[src/rtl/arashi_thread_queue.sv]
// Per-thread FIFO bank: THREADS independent DEPTH-entry queues sharing one
// write port and one registered read port, with per-thread status and flush.
module arashi_thread_queue #(
  parameter  int DATA_WIDTH  = 32,
  parameter  int DEPTH       = 4,
  parameter  int THREADS     = 4,
  parameter  int AFULL_LEVEL = DEPTH - 1,
  localparam int TID_W       = (THREADS > 1) ? $clog2(THREADS) : 1,
  localparam int CNT_W       = $clog2(DEPTH) + 1
) (
  input  logic                  clk,
  input  logic                  rstn,
  input  logic                  w_ena,
  input  logic [TID_W-1:0]      w_tid,
  input  logic [DATA_WIDTH-1:0] data_in,
  output logic                  w_ack,
  output logic                  w_drop,
  input  logic                  r_ena,
  input  logic [TID_W-1:0]      r_tid,
  output logic [DATA_WIDTH-1:0] data_out,
  output logic                  r_valid,
  output logic [TID_W-1:0]      r_tid_out,
  input  logic                  flush,
  input  logic [TID_W-1:0]      flush_tid,
  output logic [THREADS-1:0]    empty,
  output logic [THREADS-1:0]    full,
  output logic [THREADS-1:0]    afull
);

  localparam int IDX_W = CNT_W - 1;

  logic [CNT_W-1:0]      w_ptr [THREADS];
  logic [CNT_W-1:0]      r_ptr [THREADS];
  logic [CNT_W-1:0]      count [THREADS];
  logic [DATA_WIDTH-1:0] mem   [THREADS][DEPTH];

  logic w_tid_ok;
  logic r_tid_ok;
  logic rd_ok;

  // Status is purely a function of the registered pointers; the extra
  // wrap bit makes the modulo difference distinguish full from empty.
  always_comb begin
    for (int t = 0; t < THREADS; t++) begin
      count[t] = w_ptr[t] - r_ptr[t];
      empty[t] = (count[t] == '0);
      full[t]  = (count[t] == CNT_W'(DEPTH));
      afull[t] = (count[t] >= CNT_W'(AFULL_LEVEL));
    end
  end

  // Thread IDs beyond THREADS-1 (non power-of-two banks) are treated as rejects.
  assign w_tid_ok = (int'(w_tid) < THREADS);
  assign r_tid_ok = (int'(r_tid) < THREADS);

  // Flush on the same thread takes priority over both ports.
  assign w_ack = w_ena && w_tid_ok && !full[w_tid] && !(flush && (flush_tid == w_tid));
  assign rd_ok = r_ena && r_tid_ok && !empty[r_tid] && !(flush && (flush_tid == r_tid));

  always_ff @(posedge clk or negedge rstn) begin
    if (!rstn) begin
      for (int t = 0; t < THREADS; t++) begin
        w_ptr[t] <= '0;
        r_ptr[t] <= '0;
      end
    end else begin
      for (int t = 0; t < THREADS; t++) begin
        if (flush && (flush_tid == TID_W'(t))) begin
          w_ptr[t] <= '0;
          r_ptr[t] <= '0;
        end else begin
          if (w_ack && (w_tid == TID_W'(t))) w_ptr[t] <= w_ptr[t] + CNT_W'(1);
          if (rd_ok && (r_tid == TID_W'(t))) r_ptr[t] <= r_ptr[t] + CNT_W'(1);
        end
      end
    end
  end

  // Payload storage carries no reset.
  always_ff @(posedge clk) begin
    if (w_ack) mem[w_tid][w_ptr[w_tid][IDX_W-1:0]] <= data_in;
  end

  // Read/drop output stage
  always_ff @(posedge clk or negedge rstn) begin
    if (!rstn) begin
      data_out  <= '0;
      r_tid_out <= '0;
      r_valid   <= 1'b0;
      w_drop    <= 1'b0;
    end else begin
      r_valid <= rd_ok;
      w_drop  <= w_ena && !w_ack;
      if (rd_ok) begin
        data_out  <= mem[r_tid][r_ptr[r_tid][IDX_W-1:0]];
        r_tid_out <= r_tid;
      end
    end
  end

endmodule
[config.mk]
export PLATFORM = ihp-sg13g2
export DESIGN_NAME = arashi_thread_queue
export DESIGN_NICKNAME = d
export VERILOG_FILES = /design/src/rtl/arashi_thread_queue.sv
export SDC_FILE = /design/constraint.sdc
export NUM_CORES = 1
export LEC_CHECK = 0
export ABC_AREA = 1
export BUFFER_PORTS_ARGS = -buffer_cell sg13g2_buf_4
export CELL_PAD_IN_SITES_DETAIL_PLACEMENT = 0
export CELL_PAD_IN_SITES_GLOBAL_PLACEMENT = 1
export CORE_UTILIZATION = 25
export DETAILED_ROUTE_END_ITERATION = 10
export PLACE_DENSITY = 0.48
export SYNTH_ARGS = -nofsm -noshare
export SYNTH_HDL_FRONTEND = slang
export SYNTH_SLANG_ARGS = --single-unit
[constraint.sdc]
create_clock -name clk -period 2 [get_ports clk]
set_input_delay 0.4 -clock clk [delete_from_list [all_inputs] [get_ports clk]]
set_output_delay 0.4 -clock clk [all_outputs]
set_load 0.02 [all_outputs]
==> impl_metrics.csv, run 1 <==
group,metric,value,unit
cts,clk_path_buf_depth,3,
timing,maxSlewHeadroom,85.7,%
route,first_iter_violations,1287,
route,metal2Wirelength,76.1,mm
cts,root_buffer,"buf_16",
yosys,syn_inst,3216,
critical_path,max_stage_delay,0.21,ns
cells_and_area,final_common_cell,"nand2_1",
critical_path,criticalPathCategory,"reg2out",
cts,cts_tree,"built",
timing,slew_violations,0,
route,num_vias,25000,
global_route,antenna_found_initial,0,
cts,ctsHtreeMaxLevel,4,
route,ant_nets,0,
yosys,yosysWarnings,1,
cells_and_area,final_cell_mix,"621 x nand2_1, 564 x dfrbpq_1, 512 x tiehi, 390 x nand4_1, 371 x nand2_2",
route,dr_wl_metal4,1.98,mm
cts,clk_pin_slew,0.03,ns
timing,setup_viol,0,
power_and_ir_drop,p_leak,9630,nW
critical_path,cp.arrival,1.46,ns
cells_and_area,fin_area,0.0662,mm^2
placed_design,place_ws,-0.174,ns
timing,timing.final.hold_violations,0,
global_route,grt_overflow,0,
power_and_ir_drop,p_per_area,699,mW/mm^2
yosys,synth_seq_cells,572,
cells_and_area,finalNetCount,4211,
yosys,synth_area,0.0541,mm^2
floorplanning,floorplan.initialDensity,25.2,%
outcome,violations,"max-fanout violations",
outcome,status,"complete, but fails checks",
floorplanning,num_rows,122,
flow_run,cap_violations,0,
route,wl_metal3,77.0,mm
route,finalWirelength,155,mm
power_and_ir_drop,peakVddDrop,0.0383,V
route,vias_per_cell,5.99,
critical_path,crit_fanout,5,
yosys,seq_area_frac_synth,51.8,%
floorplanning,core,0.214,mm^2
critical_path,required,1.60,ns
cells_and_area,diodes,0,
timing,setup_slack,0.143,ns
cts,hold_buffers,0,
placed_design,port_buffers,91,
critical_path,end_kind,"output port",
timing,rsz0062_at_grt,"yes",
min_path,hp-start,"w_ena",
placed_design,gp_congestion,0.440,
timing,post-route-min-period,1.86,ns
cells_and_area,drive_gt1_share,21.7,%
timing,max_slew.worst_pin.slew,0.358,ns
critical_path,cp-start-kind,"flip-flop",
cts,cts_buffers,89,
timing,min_period_over_period,92.9,%
route,drcViolationCount,0,
route,avgRoutedWirePerCell,37.1,um
timing,clock-skew-final,0.00888,ns
critical_path,path_common_cell,"nand2_2",
cts,clock-sinks,572,
global_route,grt_usage,7.91,%
yosys,avgSynthCellArea,16.8,um^2
global_route,grt_max_degree,17,
critical_path,cp_slowest_cell,"dfrbpq_2",
yosys,synthDistinctLibCells,31,
placed_design,dp_hpwl,118,mm
global_route,grt_pass1_wl,221,mm
floorplanning,die_w,500,um
floorplanning,num_tap_cells,0,
cells_and_area,syn2layout_area_growth,22.2,%
timing,fmax,538,MHz
floorplanning,dieHeight,500,um
critical_path,worstPathCellList,"inv_4, nand2_2, nor2b_2, nand2_2, nor2_2, nor2b_2, nand2_2, nand2b_2, buf_4, nor2_2, buf_4",
floorplanning,ios,92,
timing,drv_fanout,1,
floorplanning,die_area,0.250,mm^2
route,first_pass_iters,4,
min_path,hold_path.class,"in2reg",
placed_design,place_area,0.0615,mm^2
critical_path,r2r-start,"w_ptr[9]",
cts,insertion_delay,0.35,ns
critical_path,crit_start,"w_ptr[7]",
global_route,grt_pass1_vias,26200,
[sequential cells by signal, indices dropped and copies added, names as in the netlist]
signal and count:
data_out 32, w_drop 1, w_ptr 12, r_tid_out 2
r_ptr 12, mem 512, r_valid 1
[cell usage after synthesis]
library cell	n	area (um^2)
a21oi_1	8	72.6
a21oi_2	4	58.1
a22oi_1	259	2810
and2_1	35	318
and3_1	1	12.7
buf_1	182	1320
buf_16	20	907
buf_2	70	635
buf_4	55	798
buf_8	59	1390
dfrbpq_1	572	28000
inv_1	68	370
inv_2	3	21.8
inv_4	1	10.9
inv_8	1	18.1
nand2_1	625	4540
nand2_2	367	4000
nand2b_1	3	27.2
nand2b_2	1	14.5
nand3_1	237	2150
nand4_1	390	4250
nor2_1	33	240
nor2_2	3	32.7
nor2b_1	7	63.5
nor2b_2	2	25.4
nor3_1	3	27.2
nor3_2	4	65.3
o21ai_1	182	1650
tiehi	1	7.26
xnor2_1	13	189
xor2_1	7	102
[cells by family (layout without fill, tap and decap cells)]
kind of cell              Yosys count  after routing  synth area share [%]
AOI/OAI and AO/OA                 453            453                  8.48
xor gates and xnor gates           20             20                 0.536
buffers and inverters             459            907                  10.1
DFF                               572            572                  51.8
other                               1            512                0.0134
and+or+nand+nor                  1711           1711                  29.1
[what timing repair did]
item                                    4_1_cts  5_1_grt
endpoints found under the setup margin       25      142
pin swaps                                     1        5
setup buffers                                 5       10
resized for setup                             7       28
endpoints found under the hold margin         0        0
[path summary, 6_finish.rpt]
kind                           endpoint  slack [ns]  cells after the start
setup / recovery                  w_ack        0.14                     11
hold / removal                   w_drop        0.22                      2
setup reg to reg              mem[0][7]        0.17                     14
min in group asynchronous  r_tid_out[0]        0.29                      1
max in group asynchronous  data_out[24]        1.13                      3
hold reg to reg              mem[3][66]        0.28                      2
[layout make-up]
type                       count  area (um^2)
sequential                   572        28000
multi-input combinational   2184        20700
tie                          512         3720
timing repair buffer         736         8900
inverter                      73          428
fill                       14300       148000
clock buffer                  97         4400
clock inverter                 1         10.9
[stage by stage]
stage / setup TNS, ns / hold slack [ns] / util, % / instances / total power, mW
3_5_place_dp: -10.99 / 0.278 / 28.7 / 4062 / 35.5
5_1_grt: -0.0139 / 0.135 / 30.9 / 4175 / 48.5
2_1_floorplan: 0 / 0.265 / - / 3727 / 31.0
3_3_place_gp: -16.42 / 0.276 / 28.7 / 4061 / 35.5
4_1_cts: 0 / 0.133 / 30.8 / 4165 / 46.5
6_report: 0 / 0.217 / 30.9 / 4175 / 46.3
[report_power, final]
part	switching (mW)	internal (mW)
Sequential	1.92	22.2
Clock	3.81	7.05
Combinational	6.35	4.93
Total	12.1	34.2
[worst max-delay path, delay by kind of cell (launching register included)]
family                 cells  cell delay (ns)
flip-flops                 1             0.21
buffers and inverters      3             0.26
AND/OR/NAND/NOR            8             0.64
[metal layers]
layer / global-route usage (%) / part of all wire (%)
Metal5: 0 / 0.0032
Metal4: 0.0526 / 1.3
Metal3: 14.4 / 50
Metal2: 17.3 / 49
Note: power is estimated with default switching activity, not from simulation.
==> inputs of run 2 (changes only) <==
--- a/config.mk
+++ b/config.mk
@@ -9,9 +9,9 @@
 export BUFFER_PORTS_ARGS = -buffer_cell sg13g2_buf_4
 export CELL_PAD_IN_SITES_DETAIL_PLACEMENT = 0
 export CELL_PAD_IN_SITES_GLOBAL_PLACEMENT = 1
-export CORE_UTILIZATION = 25
+export CORE_UTILIZATION = 37
 export DETAILED_ROUTE_END_ITERATION = 10
-export PLACE_DENSITY = 0.48
+export PLACE_DENSITY = 0.65
 export SYNTH_ARGS = -nofsm -noshare
 export SYNTH_HDL_FRONTEND = slang
 export SYNTH_SLANG_ARGS = --single-unit
==> run 2 against run 1 <==
The flow still finishes with violations (max-fanout violations). Sequential cell count unchanged. Final area decreased by 0.58%. Global-route usage increased by 2.0 points. Non-clock buffer count increased by 18. Clock skew increased by 0.0029 ns. Critical path type is now reg2reg. Critical endpoint is now mem[0][115]. Largest cell class unchanged.
==> impl_metrics.csv, run 2 (synthesis gave the netlist of run 1 again) <==
group,metric,value,unit
outcome,status,"complete, but fails checks",
cells_and_area,stdcell_count,4193,
power_and_ir_drop,internal-power,34.3,mW
placed_design,post-place-cells,4060,
floorplanning,ios,92,
cts,hold_buffers,0,
critical_path,crit_fanout,8,
route,metal2Wirelength,67.5,mm
global_route,grt_pass1_vias,26100,
power_and_ir_drop,p_leak,5310,nW
cts,ctsHtreeMaxLevel,4,
power_and_ir_drop,swShare,25.6,%
cells_and_area,final_cell_mix,"618 x nand2_1, 562 x dfrbpq_1, 512 x tiehi, 390 x nand4_1, 381 x buf_1",
route,num_vias,25400,
global_route,grt_overflow,0,
flow_run,cap_violations,0,
route,first_iter_violations,1421,
critical_path,end_kind,"flip-flop",
floorplanning,num_rows,100,
cts,clock-sinks,572,
power_and_ir_drop,clkPwrFrac,23.2,%
timing,post-route-min-period,1.83,ns
floorplanning,die_w,418,um
route,avgRoutedWirePerCell,32.2,um
critical_path,cp-start-kind,"flip-flop",
global_route,antenna_found_initial,0,
cells_and_area,final_common_cell,"nand2_1",
timing,setup_viol,0,
power_and_ir_drop,peakVddDrop,0.0232,V
floorplanning,dieHeight,418,um
floorplanning,num_tap_cells,0,
timing,clock-skew-final,0.0118,ns
outcome,violations,"max-fanout violations",
global_route,grt_max_degree,17,
route,first_pass_iters,5,
cts,root_buffer,"buf_16",
critical_path,cp.arrival,2.06,ns
route,vias_per_cell,6.06,
cts,clk_pin_slew,0.03,ns
cts,insertion_delay,0.35,ns
power_and_ir_drop,pwr-share-seq,52.3,%
floorplanning,die_area,0.174,mm^2
floorplanning,floorplan.initialDensity,37.5,%
power_and_ir_drop,design_power_total,46.1,mW
timing,min_period_over_period,91.7,%
cells_and_area,syn2layout_area_growth,21.5,%
placed_design,dp_hpwl,103,mm
floorplanning,core,0.144,mm^2
timing,maxSlewHeadroom,85.2,%
min_path,hold_path.class,"in2reg",
cts,clk_path_buf_depth,3,
route,drcViolationCount,0,
timing,hold_slack,0.224,ns
route,dr_wl_metal4,3.43,mm
timing,timing.final.hold_violations,0,
power_and_ir_drop,p_switching,11.8,mW
power_and_ir_drop,p_per_area,701,mW/mm^2
cells_and_area,drive_gt1_share,21.2,%
cells_and_area,finalNetCount,4229,
critical_path,criticalPathCategory,"reg2reg",
cells_and_area,diodes,0,
timing,max_slew.worst_pin.slew,0.371,ns
route,wl_metal3,64.0,mm
timing,rsz0062_at_grt,"yes",
global_route,grt_usage,9.95,%
timing,slew_violations,0,
cells_and_area,fin_util,45.6,%
cells_and_area,largest_reg_flops,512,
timing,drv_fanout,1,
global_route,grt_pass1_wl,198,mm
critical_path,required,2.23,ns
cts,cts_buffers,89,
cells_and_area,nFillCells,8676,
route,ant_nets,0,
power_and_ir_drop,p_comb_share,24.5,%
route,finalWirelength,135,mm
placed_design,port_buffers,91,
timing,fmax,545,MHz
timing,finalSetupTns,0,ns
placed_design,gp_congestion,0.444,
cts,cts_tree,"built",
## run 2: cell types whose count changed in the layout (fill, tap and decap cells not counted), moves of 4 or more
cell	change
buf_1	+44
nor2_1	-4
nor2_2	+4
buf_16	-8
buf_8	-14
## run 2: final cells by class
class | count | area [um^2] | share of cell area (%)
inverters | 73 | 430 | 0.654
repair buffers | 754 | 8480 | 12.9
flip-flops and latches | 572 | 28000 | 42.6
clock inverters | 1 | 10.9 | 0.0165
multi-input cells | 2184 | 20700 | 31.5
tie cells | 512 | 3720 | 5.65
clock buffers | 97 | 4400 | 6.69
## run 2: what timing repair did
action,4_1_cts,5_1_grt
resized for setup,16,30
setup endpoints to repair,17,90
gates cloned,0,0
setup buffers,11,27
pin swaps,4,15
## run 2: worst max-delay path, cell delays in order (launching register included)
cell and delay [ns]:
dfrbpq_2 0.24, nand2_2 0.09, a21oi_2 0.07, xnor2_1 0.11, nor2_2 0.08, nand2_2 0.04, nand3_1 0.07, buf_4 0.10
nor3_2 0.13, buf_8 0.13, buf_8 0.11, buf_8 0.10, buf_8 0.07, buf_4 0.10, buf_8 0.08, nand4_1 0.13
nand2_2 0.06
## run 2: routing by layer
layer,track usage [%],vias to the layer above,share of wire [%]
Metal1,-,13100,-
Metal2,22.8,11900,50
Metal3,17.3,473,47
Metal4,0.100,2,2.5
Metal5,0,-,0.030
## run 2: worst paths after layout
| path | start | endpoint | slack [ns] | cells past startpoint |
|---|---|---|---|---|
| min in group asynchronous | rstn | w_ptr[3] | 0.28 | 1 |
| max in group asynchronous | rstn | data_out[6] | 1.17 | 3 |
| min | w_ena | w_drop | 0.22 | 2 |
| min reg2reg | mem[3][78] | mem[3][78] | 0.28 | 2 |
| max | r_ptr[9] | mem[0][115] | 0.17 | 16 |
| max reg2reg | r_ptr[9] | mem[0][115] | 0.17 | 16 |
## run 2: metrics by stage
stage,area (um^2),setup WS [ns]
3_3_place_gp,60900,-0.0223
4_1_cts,65500,-0.00257
3_5_place_dp,61000,-0.283
2_1_floorplan,57900,0.419
5_1_grt,65800,-0.0441
6_report,65800,0.165
## run 2: power by group through the flow
stage	clock network [mW]	logic, mW	registers, mW
after CTS	10.8	11.0	24.1
after global placement	0	10.8	24.2
after floorplan	0	7.24	23.7
final	10.7	11.3	24.1
after global routing	11.2	12.5	24.5
after detailed placement	0	10.9	24.2
==> inputs of run 3 (changes only) <==
--- a/config.mk
+++ b/config.mk
@@ -11,7 +11,7 @@
 export CELL_PAD_IN_SITES_GLOBAL_PLACEMENT = 1
 export CORE_UTILIZATION = 37
 export DETAILED_ROUTE_END_ITERATION = 10
-export PLACE_DENSITY = 0.65
+export PLACE_DENSITY = 0.7
 export SYNTH_ARGS = -nofsm -noshare
 export SYNTH_HDL_FRONTEND = slang
 export SYNTH_SLANG_ARGS = --single-unit
==> run 3 against run 2 <==
The flow still finishes with violations (max-fanout violations). Clock-buffer cell count did not move. Worst setup slack got worse by 0.072 ns. Routed wire length fell by 0.70%. Critical path depth fell by 6. Final area fell by 1.7%. Largest cell class unchanged. Largest power group unchanged. Sequential power barely moved. Total power fell by 1.2%. Register-to-register slack got worse by 0.07 ns.
==> impl_metrics.csv, run 3 (synthesis gave the netlist of run 1 again) <==
group,metric,value,unit
outcome,status,"complete, but fails checks",
outcome,violations,"max-fanout violations",
global_route,grt_pass1_wl,198,mm
cts,root_buffer,"buf_16",
cts,clk_pin_slew,0.03,ns
critical_path,end_kind,"output port",
cells_and_area,nFillCells,8708,
timing,slew_violations,0,
timing,post-route-min-period,1.91,ns
global_route,grt_pass1_vias,26000,
cts,cts_buffers,89,
floorplanning,num_rows,100,
floorplanning,dieHeight,418,um
cells_and_area,finalNetCount,4181,
critical_path,crit_start,"w_ptr[1]",
placed_design,place_area,0.0599,mm^2
route,drcViolationCount,0,
flow_run,cap_violations,0,
floorplanning,num_tap_cells,0,
global_route,grt_max_degree,17,
timing,fmax,525,MHz
min_path,hold_depth,2,
critical_path,crit_fanout,3,
floorplanning,core,0.144,mm^2
cts,clock-sinks,572,
min_path,whs_endpoint,"w_drop",
critical_path,cp_slowest_cell,"dfrbpq_1",
cells_and_area,final_cell_mix,"619 x nand2_1, 563 x dfrbpq_1, 512 x tiehi, 390 x nand4_1, 387 x buf_1",
timing,timing.final.hold_violations,0,
critical_path,criticalPathCategory,"reg2out",
critical_path,r2r-start,"w_ptr[1]",
power_and_ir_drop,p_leak,5360,nW
floorplanning,die_area,0.174,mm^2
power_and_ir_drop,peakVddDrop,0.0403,V
global_route,antenna_found_initial,0,
placed_design,dp_hpwl,103,mm
global_route,metal3_usage,17.5,%
cells_and_area,diodes,0,
critical_path,worst-r2r-cell-count,15,
critical_path,cp-start-kind,"flip-flop",
route,num_vias,25400,
min_path,hold_path.class,"in2reg",
critical_path,max_stage_delay,0.19,ns
floorplanning,ios,92,
cts,cts_tree,"built",
floorplanning,die_w,418,um
placed_design,gp_congestion,0.437,
critical_path,worstReg2RegEnd,"mem[1][112]",
critical_path,worstPathBufferInverterCount,4,
route,finalWirelength,134,mm
timing,clock-skew-final,0.00991,ns
route,ant_nets,0,
cts,clk_path_buf_depth,3,
cells_and_area,final_common_cell,"nand2_1",
route,first_pass_iters,8,
floorplanning,floorplan.initialDensity,37.5,%
critical_path,required,1.60,ns
route,vias_per_cell,6.14,
cells_and_area,drive_gt1_share,20.1,%
timing,max_slew.worst_pin.slew,0.333,ns
global_route,globalRoutemetal2Util,22.5,%
cts,insertion_delay,0.34,ns
timing,min_period_over_period,95.3,%
critical_path,cp.arrival,1.51,ns
global_route,top_usage_layer,"Metal2",
cells_and_area,fin_util,44.8,%
global_route,grt_overflow,0,
placed_design,port_buffers,91,
critical_path,r2r_slack,0.10,ns
timing,maxSlewHeadroom,86.7,%
cts,ctsHtreeMaxLevel,4,
min_path,hp-start,"w_ena",
route,avgRoutedWirePerCell,32.3,um
timing,setup_viol,0,
critical_path,worstPathCellList,"inv_2, nor2_2, a21oi_2, xnor2_1, nand3_1, nand3_1, buf_1, buf_2, nor2_2, buf_8",
timing,drv_fanout,1,
critical_path,crit_family,"simple AND/OR/NAND/NOR gates",
global_route,grt_usage,9.93,%
timing,hold_slack,0.215,ns
cells_and_area,syn2layout_area_growth,19.5,%
cells_and_area,fin_area,0.0647,mm^2
global_route,use_metal4,0.0909,%
route,first_iter_violations,1363,
cells_and_area,largest_reg_flops,512,
power_and_ir_drop,p_per_area,704,mW/mm^2
## run 3: routing by layer
layer | part of all wire [%] | routed length, um | vias to the layer above
Metal2 | 49 | 65500 | 11900
Metal1 | - | - | 13000
Metal4 | 2.9 | 3900 | 9
Metal5 | 0.055 | 74 | -
Metal3 | 48 | 64500 | 572
## run 3: final cells by class
cell class	count	area, um^2	area share [%]
multi-input cells	2184	20700	32.0
inverters	73	425	0.656
flip-flops and latches	572	28000	43.3
tie cells	512	3720	5.74
clock inverters	1	10.9	0.0168
repair buffers	706	7380	11.4
clock buffers	97	4400	6.80
## run 3: timing repair
action / in CTS / in global routing
pin swaps: 4 / 13
setup buffers: 6 / 18
hold buffers: 0 / 0
endpoints found under the setup margin: 25 / 274
gates resized for setup: 13 / 39
## run 3: how the worst max path moves through the flow
stage	end	slack [ns]	depth (start not counted)
after floorplan	mem[0][100]	0.42	15
after global placement	data_out[6]	-0.25	11
after detailed placement	mem[3][76]	-0.32	17
after CTS	mem[3][76]	0.006	15
after global routing	w_ack	-0.03	11
final	w_ack	0.09	10
## run 3: per-stage QoR
step                power [mW]  setup TNS (ns)  setup WS (ns)  std cells
CTS                       45.4               0        0.00610       4127
global route              47.6          -0.462        -0.0345       4145
floorplan                 31.0               0          0.419       3727
global placement          34.6           -7.21         -0.249       4020
detailed placement        34.7          -11.73         -0.315       4023
finish                    45.6               0         0.0935       4145
## run 3: power by group
part           switching (mW)  total, mW  internal, mW
registers                1.99       24.2          22.2
clock network            3.64       10.7          7.04
logic                    6.12       10.7          4.57
total                    11.7       45.6          33.8
